$ cat config.mk
export PLATFORM = ihp-sg13g2
export DESIGN_NAME = mem_port_arbiter
export DESIGN_NICKNAME = d
export VERILOG_FILES = /design/src/rtl/mem_arb_pkg.sv /design/src/rtl/mem_arb_watchdog.sv /design/src/rtl/mem_port_arbiter.sv
export SDC_FILE = /design/constraint.sdc
export NUM_CORES = 1
export LEC_CHECK = 0
export BUFFER_PORTS_ARGS = -buffer_cell sg13g2_buf_2
export CORE_MARGIN = 24
export CORE_UTILIZATION = 40
export CTS_CLUSTER_SIZE = 5
export DETAILED_ROUTE_END_ITERATION = 10
export GPL_ROUTABILITY_DRIVEN = 0
export PLACE_DENSITY_LB_ADDON = 0.2
export SLEW_MARGIN = 20
export SYNTH_ARGS = -nofsm -noshare
export SYNTH_HDL_FRONTEND = slang
export SYNTH_HIERARCHICAL = 1
export SYNTH_SLANG_ARGS = --single-unit
$ cat constraint.sdc
create_clock -name CLK -period 3.16 [get_ports CLK]
set_input_delay 0.79 -clock CLK [delete_from_list [all_inputs] [get_ports CLK]]
set_output_delay 0.79 -clock CLK [all_outputs]
set_load 0.05 [all_outputs]
$ cat src/rtl/mem_arb_pkg.sv
// Shared definitions for the data-memory port arbiter.
// FSM state encoding, access size codes and load/store opcodes.
package mem_arb_pkg;

  typedef enum logic [1:0] {
    S_IDLE    = 2'd0,
    S_GNT_MEM = 2'd1,
    S_GNT_IF  = 2'd2,
    S_DONE    = 2'd3
  } arb_state_t;

  localparam logic [1:0] SZ_BYTE  = 2'b00;
  localparam logic [1:0] SZ_HALF  = 2'b01;
  localparam logic [1:0] SZ_WORD  = 2'b10;
  localparam logic [1:0] SZ_DWORD = 2'b11;

  localparam logic OP_LOAD  = 1'b0;
  localparam logic OP_STORE = 1'b1;

endpackage

$ cat src/rtl/mem_arb_watchdog.sv
// Saturating 8-bit busy-cycle counter for the memory port arbiter.
// expire flags the busy cycle that brings the count up to limit.
module mem_arb_watchdog (
  input  logic       clk,
  input  logic       rst_n,
  input  logic       clr,
  input  logic       en,
  input  logic [7:0] limit,
  output logic       expire
);

  logic [7:0] count_q;

  always_ff @(posedge clk) begin
    if (!rst_n || clr) begin
      count_q <= 8'd0;
    end else if (en && count_q != 8'hFF) begin
      count_q <= count_q + 8'd1;
    end
  end

  assign expire = en && (count_q >= limit - 8'd1);

endmodule

$ cat src/rtl/mem_port_arbiter.sv
// Shares one data-memory port between instruction fetch and the MEM stage.
// Define ARB_FAIRNESS_EN to bound MEM grants while a fetch is waiting.
module mem_port_arbiter #(
  parameter int ADDR_W         = 64,
  parameter int DATA_W         = 64,
  parameter int TIMEOUT_CYCLES = 255,
  parameter int MAX_MEM_STREAK = 4
) (
  input  logic              CLK,
  input  logic              RESET_N,
  input  logic              IF_REQ,
  input  logic [ADDR_W-1:0] IF_ADDR,
  output logic              IF_ACK,
  output logic [DATA_W-1:0] IF_RDATA,
  input  logic              MEM_REQ,
  input  logic              MEM_WE,
  input  logic [1:0]        MEM_SIZE,
  input  logic [ADDR_W-1:0] MEM_ADDR,
  input  logic [DATA_W-1:0] MEM_WDATA,
  output logic              MEM_ACK,
  output logic [DATA_W-1:0] MEM_RDATA,
  output logic              ERR,
  output logic              IF_STALL,
  output logic              MEM_STALL,
  output logic              PORT_V,
  output logic              PORT_WE,
  output logic [1:0]        PORT_SIZE,
  output logic [ADDR_W-1:0] PORT_ADDR,
  output logic [DATA_W-1:0] PORT_WDATA,
  input  logic              PORT_BUSY,
  input  logic [DATA_W-1:0] PORT_RDATA
);

  import mem_arb_pkg::*;

  arb_state_t        state_q, state_d;
  logic              own_if_q;
  logic              we_q;
  logic [1:0]        size_q;
  logic [ADDR_W-1:0] addr_q;
  logic [DATA_W-1:0] wdata_q;
  logic [DATA_W-1:0] rdata_q;
  logic              err_q;

  logic grant_mem, grant_if;
  logic done_ok, done_err;
  logic wd_clr, wd_en, wd_expire;
  logic in_gnt, force_if;

  assign in_gnt = (state_q == S_GNT_MEM) || (state_q == S_GNT_IF);

`ifdef ARB_FAIRNESS_EN
  localparam int STREAK_W = $clog2(MAX_MEM_STREAK + 1);
  localparam logic [STREAK_W-1:0] STREAK_MAX = STREAK_W'(MAX_MEM_STREAK);

  logic [STREAK_W-1:0] streak_q;

  always_ff @(posedge CLK) begin
    if (!RESET_N) begin
      streak_q <= '0;
    end else if (grant_if) begin
      streak_q <= '0;
    end else if (grant_mem && IF_REQ && streak_q != STREAK_MAX) begin
      streak_q <= streak_q + 1'b1;
    end
  end

  assign force_if = IF_REQ && (streak_q >= STREAK_MAX);
`else
  assign force_if = 1'b0;
`endif

  mem_arb_watchdog u_wd (
    .clk    (CLK),
    .rst_n  (RESET_N),
    .clr    (wd_clr),
    .en     (wd_en),
    .limit  (8'(TIMEOUT_CYCLES)),
    .expire (wd_expire)
  );

  always_comb begin
    state_d   = state_q;
    grant_mem = 1'b0;
    grant_if  = 1'b0;
    done_ok   = 1'b0;
    done_err  = 1'b0;
    wd_clr    = 1'b0;
    wd_en     = 1'b0;
    unique case (state_q)
      S_IDLE: begin
        wd_clr = 1'b1;
        if (MEM_REQ && !force_if) begin
          grant_mem = 1'b1;
          state_d   = S_GNT_MEM;
        end else if (IF_REQ) begin
          grant_if = 1'b1;
          state_d  = S_GNT_IF;
        end
      end
      S_GNT_MEM, S_GNT_IF: begin
        wd_en = PORT_BUSY;
        if (!PORT_BUSY) begin
          done_ok = 1'b1;
          state_d = S_DONE;
        end else if (wd_expire) begin
          done_err = 1'b1;
          state_d  = S_DONE;
        end
      end
      S_DONE:  state_d = S_IDLE;
      default: state_d = S_IDLE;
    endcase
  end

  always_ff @(posedge CLK) begin
    if (!RESET_N) begin
      state_q  <= S_IDLE;
      own_if_q <= 1'b0;
      we_q     <= 1'b0;
      size_q   <= 2'b00;
      addr_q   <= '0;
      wdata_q  <= '0;
      rdata_q  <= '0;
      err_q    <= 1'b0;
    end else begin
      state_q <= state_d;
      if (grant_mem) begin
        own_if_q <= 1'b0;
        we_q     <= MEM_WE;
        size_q   <= MEM_SIZE;
        addr_q   <= MEM_ADDR;
        wdata_q  <= MEM_WDATA;
      end else if (grant_if) begin
        own_if_q <= 1'b1;
        we_q     <= OP_LOAD;
        size_q   <= SZ_DWORD;
        addr_q   <= IF_ADDR;
        wdata_q  <= '0;
      end
      if (done_ok) begin
        rdata_q <= (we_q == OP_STORE) ? '0 : PORT_RDATA;
        err_q   <= 1'b0;
      end else if (done_err) begin
        rdata_q <= '0;
        err_q   <= 1'b1;
      end
    end
  end

  // Completion data is only presented alongside its ACK.
  assign IF_ACK    = (state_q == S_DONE) && own_if_q;
  assign MEM_ACK   = (state_q == S_DONE) && !own_if_q;
  assign IF_RDATA  = IF_ACK ? rdata_q : '0;
  assign MEM_RDATA = MEM_ACK ? rdata_q : '0;
  assign ERR       = (state_q == S_DONE) && err_q;

  assign IF_STALL  = IF_REQ && !IF_ACK;
  assign MEM_STALL = MEM_REQ && !MEM_ACK;

  assign PORT_V     = in_gnt;
  assign PORT_WE    = we_q;
  assign PORT_SIZE  = size_q;
  assign PORT_ADDR  = addr_q;
  assign PORT_WDATA = wdata_q;

endmodule
==> reports/metrics.csv, run 1 <==
metric,value,unit
placed_cells,2045,
die_y,275,um
syn_inst,1224,
crit_type,reg -> out,
port-buffer-count,528,
synth_commonest_cells,"dfrbpq_1 (207), a21oi_1 (201), nor3_1 (139), and2_1 (132), o21ai_1 (72)",
ys_ff_latch,207,
antenna_found_initial,0,
fin_util,0.578,
layout-drive-gt1-share,0.282,
yosys.cell_types.count,33,
core,50500,um2
dr_wl_metal3,27.9,mm
holdPathEnd,PORT_ADDR[31],
grt_pass1_vias,12000,
finalClockSkew,12.4,ps
grt-ovfl-total,0,
start_util,0.407,
area_growth,42.0,%
via_per_inst,5.40,
finalMaxSlewViolations,0,
max_freq,0.414,GHz
worst-path-stages,6,
cts_setup_buffers,0,
hold_violations,0,
holdCritStartpoint,PORT_ADDR[31],
cpPeakStageDelay,330,ps
die_x,275,um
crit_family,buffers and inverters,
row_count,59,
final.setup.tns,0,ps
irDropWorstVdd,6040,uV
power.density,288,nW/um2
cp_common_cell,buf_1,
crit_slowest_cell,nor3_2,
required,2370,ps
total_power,0.00841,W
grt_start_max_net_pins,9,
worstPathCellList,inv_1 > nor3_2 > buf_1 > buf_1 > and2_1 > buf_2,
hold_class,reg -> reg,
fillCellCount,2827,
clock-sinks,207,
reg2reg_slack,1080,ps
cts-root-buf,buf_8,
cts.reportedPaths.clkPinSlew,20,ps
grt_usage,0.103,
setup_viol,0,
htree_levels,3,
fin_crit_sh,0.765,
cts_tree,done,
r2r-start,u_wd/count_q[0],
period_needed,2420,ps
final_antenna_net_count,0,
drv_fanout,0,
taps,0,
die_area,75500,um2
drt-initial-drc-count,586,
drt_first_pass_iters,4,
synth_area_leaders,"dfrbpq_1 (49%), a21oi_1 (8.9%), nor3_1 (6.1%), and2_1 (5.8%), mux2_1 (5.6%)",
drv_cap,0,
holdPathStages,2,
clockBufferDepth,3,
crit_fanout,8,
p_leak,1510,nW
status,completed,
rsz0062_at_grt,false,
synth.avg_cell_area,16.8,um2
critPathBufInv,4,
syn-cell-area,20600,um2
reg2reg_to,rdata_q[3],
nets,2362,
post-synth-top-count-cell,dfrbpq_1,
synth.largest_area_cell,dfrbpq_1,
numCtsBuffers,51,
num_vias,11400,
num_antenna_cells,0,
wl_per_cell,29.5,um
drc,0,
endpoint_kind,primary output,
hold_buffers,0,
place_hpwl,51.8,mm
ys_seq_area_frac,0.493,
grt_pass1_wl,89.8,mm
worstSkewPairLatency,310,ps
wl_metal4,1.33,mm
wl_metal2,32.8,mm
synth_ff_type,dfrbpq_1,
cp-start-kind,register,
layoutNonFillerInstCount,2103,
arrival,1630,ps
yosysTopAreaCellShare,0.493,
cts_resized,0,
slew_headroom,0.857,
ys.warnings.count,4,
finalWirelength,62.0,mm
io_pins,529,
worst_slew_pin_slew,359,ps
rr_worst_depth,11,
how the worst max path moves through the flow:
stage | endpoint | startpoint | slack (ps)
6_report | MEM_RDATA[12] | state_q[0] | 740
2_1_floorplan | MEM_STALL | MEM_REQ | 810
3_5_place_dp | PORT_WDATA[48] | MEM_REQ | 860
3_3_place_gp | PORT_WDATA[45] | MEM_REQ | 910
4_1_cts | MEM_RDATA[12] | state_q[0] | 710
5_1_grt | MEM_RDATA[10] | state_q[0] | 570
layer usage:
layer	up-vias	global-route usage	part of all wire
Metal1	5935	-	-
Metal2	5275	0.252	0.53
Metal3	141	0.169	0.45
Metal4	2	0.00130	0.021
Metal5	-	0	0.000048
cells in the final DEF, fill, tap and decap left out, types with 2 or more instances in the layout:
cell	n
mux2_1	64
buf_1	178
or4_1	2
and3_1	2
a221oi_1	6
buf_16	48
nand2b_1	5
xnor2_1	7
nand3b_1	3
nor3_1	139
tiehi	243
inv_1	20
nor4_1	6
or2_1	2
nor2b_1	5
a21o_1	64
a21oi_1	201
nor2_1	11
buf_8	10
nand2_1	70
nand3_1	69
o21ai_1	72
dfrbpq_1	207
and2_1	132
buf_2	530
state kept, by name, summed over array words and instances (netlist names):
register,flops
PORT_ADDR,64
PORT_WDATA,64
rdata_q,64
u_wd/count_q,8
PORT_SIZE,2
state_q,2
PORT_WE,1
err_q,1
own_if_q,1
final cells by class:
type | instances | area (um2) | area share
Clock buffer | 58 | 2410 | 0.0826
Sequential cell | 207 | 10100 | 0.347
Inverter | 21 | 120 | 0.00410
Tie cell | 243 | 1760 | 0.0604
Timing Repair Buffer | 708 | 6100 | 0.209
Multi-Input combinational cell | 866 | 8670 | 0.297
per-stage QoR:
step	area, um2	hold slack, ps	worst slack (ps)
floorplan	22300	263	806
global placement	26800	280	915
detailed placement	26800	284	859
CTS	29200	291	707
global route	29200	300	567
finish	29200	287	743
worst min-delay path: stages, from the launching register on:
cell and delay, ps:
dfrbpq_1 170, a21oi_1 40, nor3_1 40
power breakdown:
part	total [W]	switching [W]	internal, W
clock network	0.00339	0.000969	0.00242
registers	0.00391	0.0000881	0.00383
logic	0.00111	0.000735	0.000376
cells by family (layout without fill, tap and decap cells):
family,Yosys count,after routing,synth area share
flops,207,207,0.493
simple gates,450,450,0.195
xor+xnor,8,8,0.00565
other cells,2,243,0.000706
mux,65,65,0.0574
buf+inv,149,787,0.0844
compound gates,343,343,0.164
Note: power is estimated with default switching activity, not from simulation.
==> run 2: changes to the inputs <==
--- a/config.mk
+++ b/config.mk
@@ -5,6 +5,7 @@
 export SDC_FILE = /design/constraint.sdc
 export NUM_CORES = 1
 export LEC_CHECK = 0
+export ABC_AREA = 1
 export BUFFER_PORTS_ARGS = -buffer_cell sg13g2_buf_2
 export CORE_MARGIN = 24
 export CORE_UTILIZATION = 40
==> constraint.sdc (replaced) <==
create_clock -name CLK -period 2.25 [get_ports CLK]
set_input_delay 0.5625 -clock CLK [delete_from_list [all_inputs] [get_ports CLK]]
set_output_delay 0.5625 -clock CLK [all_outputs]
set_load 0.05 [all_outputs]
==> run 2 against run 1 <==
Count of clock-buffer cells in the layout unchanged. Routed wire length down 6.5%. Combinational power rose to 2.9 times the previous value. Clock skew about the same. Clock power up 40%. Critical path type unchanged. Largest cell class unchanged. Final cell count up 1.9%. Hold slack better by 3.5 ps. Sequential power up 55%. Via count down 6.0%. Largest power group unchanged. Critical path depth up 1.
==> reports/metrics.csv, run 2 <==
metric,value,unit
status,completed,
period_needed,2000,ps
die_x,274,um
drv_cap,0,
p_leak,1530,nW
endpoint_kind,primary output,
wl_metal4,1.01,mm
mostFrequentLayoutCells,"buf_2 (538), nor2_1 (256), tiehi (226)",
clockBufferDepth,3,
final_antenna_net_count,0,
port-buffer-count,528,
hold_buffers,0,
hold_class,reg -> reg,
cts-root-buf,buf_8,
drv_fanout,0,
cpPeakStageDelay,210,ps
ys_ff_latch,207,
place_hpwl,49.3,mm
antenna_found_initial,0,
numCtsBuffers,51,
cp-start-kind,register,
ys.warnings.count,4,
yosys.cell_types.count,26,
worst_slew_pin_slew,269,ps
wl_per_cell,27.1,um
nets,2403,
highest_layer,Metal4,
cts_tree,done,
grt_usage,0.0980,
worstPathCellList,nand2_2 > nor2_2 > inv_2 > buf_4 > buf_1 > nor2_1 > buf_2,
start_util,0.405,
core,50300,um2
drc,0,
io_pins,529,
crit_type,reg -> out,
grt_pass1_wl,84.6,mm
row_count,59,
power.density,490,nW/um2
required,1690,ps
cts.reportedPaths.clkPinSlew,20,ps
arrival,1430,ps
via_per_inst,4.98,
wl_metal2,29.5,mm
drt_first_pass_iters,5,
die_area,74900,um2
grt-ovfl-total,0,
fin_crit_sh,0.887,
max_freq,0.501,GHz
ys_seq_area_frac,0.498,
hold_violations,0,
synth_area_leaders,"dfrbpq_1 (50%), nor2_1 (9.1%), nand2_2 (6.9%), a21oi_1 (6.4%), a21oi_2 (4.5%)",
worstSkewPairLatency,320,ps
slew_headroom,0.893,
die_y,274,um
finalMaxSlewViolations,0,
irDropWorstVdd,5510,uV
grt_pass1_vias,11500,
syn_inst,1278,
crit_fanout,8,
grt_start_max_net_pins,9,
num_antenna_cells,0,
num_vias,10700,
post-synth-top-count-cell,nor2_1,
synth.largest_area_cell,dfrbpq_1,
taps,0,
layout-drive-gt1-share,0.386,
setup_viol,0,
layout_commonest_cell,buf_2,
dr_wl_metal3,27.5,mm
synth.avg_cell_area,15.9,um2
drt-initial-drc-count,422,
area_growth,40.8,%
rsz0062_at_grt,false,
finalClockSkew,12.7,ps
yosysTopAreaCellShare,0.498,
clock-sinks,207,
synth_commonest_cells,"nor2_1 (256), dfrbpq_1 (207), inv_1 (152), a21oi_1 (144), nand2_2 (129)",
setup_slack,255,ps
htree_levels,3,
synth_ff_type,dfrbpq_1,
finalWirelength,58.0,mm
final.setup.tns,0,ps
place_ws,423,ps
cts_setup_buffers,0,
syn-cell-area,20400,um2
crit_slowest_cell,dfrbpq_1,
[run 2: changes by cell type in the layout (fill, tap and decap cells not counted), moves of 65 or more]
cell     delta
nor3_1    -132
a22oi_1    +65
nand2_2   +130
nor2_1    +245
and2_1    -132
inv_1     +132
[run 2: cell families (layout without fill, tap and decap cells)]
family	Yosys count	in the layout	share of synthesized area
flops	207	207	0.498
other cells	2	226	0.000713
simple gates	471	471	0.198
compound gates	346	346	0.177
xor+xnor	1	1	0.000713
buf+inv	251	893	0.125
[run 2: critical path, delay by kind of cell (launching register included)]
family | cells | cell delay [ps]
buffers and inverters | 4 | 570
AND/OR/NAND/NOR | 3 | 340
flip-flops | 1 | 210
[run 2: where the power goes]
part	internal, W	total, W	switching (W)
registers	0.00584	0.00608	0.000236
logic	0.000953	0.00322	0.00227
clock network	0.00340	0.00475	0.00135
total	0.0102	0.0140	0.00385
[run 2: worst paths after layout]
path / cells after the start / from / slack, ps / to
max reg2reg: 16 / u_wd/count_q[1] / 590 / rdata_q[34]
min reg2reg: 2 / PORT_SIZE[1] / 290 / PORT_SIZE[1]
min: 2 / PORT_SIZE[1] / 290 / PORT_SIZE[1]
max: 7 / state_q[1] / 250 / MEM_RDATA[33]
[run 2: area by class of cell]
cell class | instances | area (um2)
timing repair buffer | 677 | 5940
tie | 226 | 1640
multi-input combinational | 818 | 7670
clock buffer | 58 | 2410
inverter | 158 | 882
fill | 2874 | 21600
sequential | 207 | 10100
[run 2: repair_timing]
item	4_1_cts	5_1_grt
setup endpoints to repair	0	25
resized for setup	0	1
endpoints found under the hold margin	0	0
[run 2: through the flow]
stage | area, um2 | hold WS (ps) | cells | total power (W) | util
after CTS | 28700 | 291 | 2144 | 0.0141 | 0.570
after detailed placement | 26300 | 284 | 2086 | 0.00933 | 0.522
after global placement | 26300 | 277 | 2086 | 0.00928 | 0.522
after global routing | 28700 | 307 | 2144 | 0.0146 | 0.570
final | 28700 | 291 | 2144 | 0.0140 | 0.570
after floorplan | 22000 | 262 | 1502 | 0.00865 | -
[run 2: routing by layer]
metal / vias to the layer above / global-route usage
Metal5: - / 0
Metal4: 0 / 0
Metal3: 120 / 0.169
Metal2: 4779 / 0.229
Metal1: 5771 / -
==> run 3: changes to the inputs <==
--- a/config.mk
+++ b/config.mk
@@ -5,7 +5,6 @@
 export SDC_FILE = /design/constraint.sdc
 export NUM_CORES = 1
 export LEC_CHECK = 0
-export ABC_AREA = 1
 export BUFFER_PORTS_ARGS = -buffer_cell sg13g2_buf_2
 export CORE_MARGIN = 24
 export CORE_UTILIZATION = 40
==> run 3 against run 2 <==
Routed wire length grew 7.4%. Total power shrank 16%. Count of clock-buffer cells in the layout is the same. Global-route usage grew 0.61 points. Via count grew 7.5%. Register-to-register slack lost 230 ps.
==> reports/metrics.csv, run 3 (synthesis gave the netlist of run 1 again) <==
metric,value,unit
status,completed,
num_vias,11500,
drt-initial-drc-count,654,
start_util,0.407,
grt_start_max_net_pins,9,
setup_viol,0,
drv_fanout,0,
period_needed,2060,ps
grt_pass1_wl,90.5,mm
hold_violations,0,
crit_fanout,8,
cts_setup_buffers,0,
numCtsBuffers,51,
final.setup.tns,0,ps
io_pins,529,
num_antenna_cells,0,
worstSkewPairLatency,310,ps
mostFrequentLayoutCells,"buf_2 (545), tiehi (243), dfrbpq_1 (207)",
drv_cap,0,
irDropWorstVdd,5200,uV
required,1690,ps
cts_resized,0,
clock-sinks,207,
crit_type,reg -> out,
grt_usage,0.104,
final_antenna_net_count,0,
hold_buffers,0,
finalClockSkew,10.9,ps
grt_pass1_vias,12100,
row_count,59,
core,50500,um2
placed_cells,2052,
die_y,275,um
fin_util,0.581,
p_leak,1510,nW
place_hpwl,52.1,mm
die_area,75500,um2
grt-ovfl-total,0,
finalWirelength,62.3,mm
max_freq,0.485,GHz
die_x,275,um
clockBufferDepth,3,
use_metal3,0.172,
layout_commonest_cell,buf_2,
layout-drive-gt1-share,0.290,
port-buffer-count,528,
drt_first_pass_iters,5,
rsz0062_at_grt,false,
finalMaxSlewViolations,0,
grtUsagemetal2,0.251,
antenna_found_initial,0,
total_power,0.0118,W
drc,0,
taps,0,
wl_per_cell,29.5,um
layoutNonFillerInstCount,2111,
gr-max-usage-layer,Metal2,
arrival,1500,ps
worst_slew_pin_slew,336,ps
area_growth,42.7,%
via_per_inst,5.43,
cp-start-kind,register,
hold_class,reg -> reg,
cts_tree,done,
power.density,403,nW/um2
slew_headroom,0.866,
globalRoutemetal4Util,0.00130,
nets,2370,
multi_input_area,8670,um2
cts.reportedPaths.clkPinSlew,20,ps
seqCellArea,10100,um2
htree_levels,3,
cts-root-buf,buf_8,
endpoint_kind,primary output,
fillCellCount,2826,
fin_crit_sh,0.916,
run 3: cell count changes in the layout (fill, tap and decap cells not counted), moves of 33 or more:
cell | before | now
a21oi_1 | 144 | 201
inv_1 | 152 | 20
nand2_1 | 34 | 70
buf_1 | 134 | 167
and2_1 | 0 | 132
a22oi_1 | 65 | 0
nand2_2 | 130 | 0
a21o_1 | 0 | 64
nand3_1 | 7 | 69
mux2_1 | 0 | 64
nor2_1 | 256 | 11
a21oi_2 | 63 | 0
nor3_1 | 7 | 139
run 3: cell type report:
class,count,share of cell area
sequential,207,0.346
multi-input combinational,866,0.296
timing repair buffer,716,0.212
clock buffer,58,0.0822
tie,243,0.0601
inverter,21,0.00408
run 3: final timing paths:
| path | start | to | slack [ps] | cells past startpoint |
|---|---|---|---|---|
| setup / recovery | state_q[1] | IF_RDATA[12] | 190 | 5 |
| hold / removal | PORT_ADDR[19] | PORT_ADDR[19] | 290 | 2 |
| setup reg to reg | u_wd/count_q[0] | rdata_q[49] | 360 | 10 |
| hold reg to reg | PORT_ADDR[19] | PORT_ADDR[19] | 290 | 2 |
run 3: worst max-delay path, cell delays in order (launching register included):
cell and delay, ps:
dfrbpq_1 240, and3_1 310, buf_1 190, buf_1 180
and2_1 120, buf_2 150
run 3: power breakdown:
part           internal, W  switching [W]  total [W]
clock              0.00340        0.00136    0.00476
combinational     0.000537        0.00104    0.00157
sequential         0.00537       0.000127    0.00550
run 3: metrics by stage:
stage	setup WS, ps	cell area (um2)	hold slack (ps)
finish	190	29300	287
global route	37.5	29300	300
floorplan	351	22300	263
CTS	66.7	29300	291
detailed placement	373	26900	284
global placement	425	26900	278
run 3: metal layers:
metal | vias up | routed length (um) | part of all wire
Metal5 | - | 0 | 0
Metal4 | 0 | 1190 | 0.019
Metal3 | 160 | 28600 | 0.46
Metal2 | 5355 | 32600 | 0.52
Metal1 | 5953 | - | -
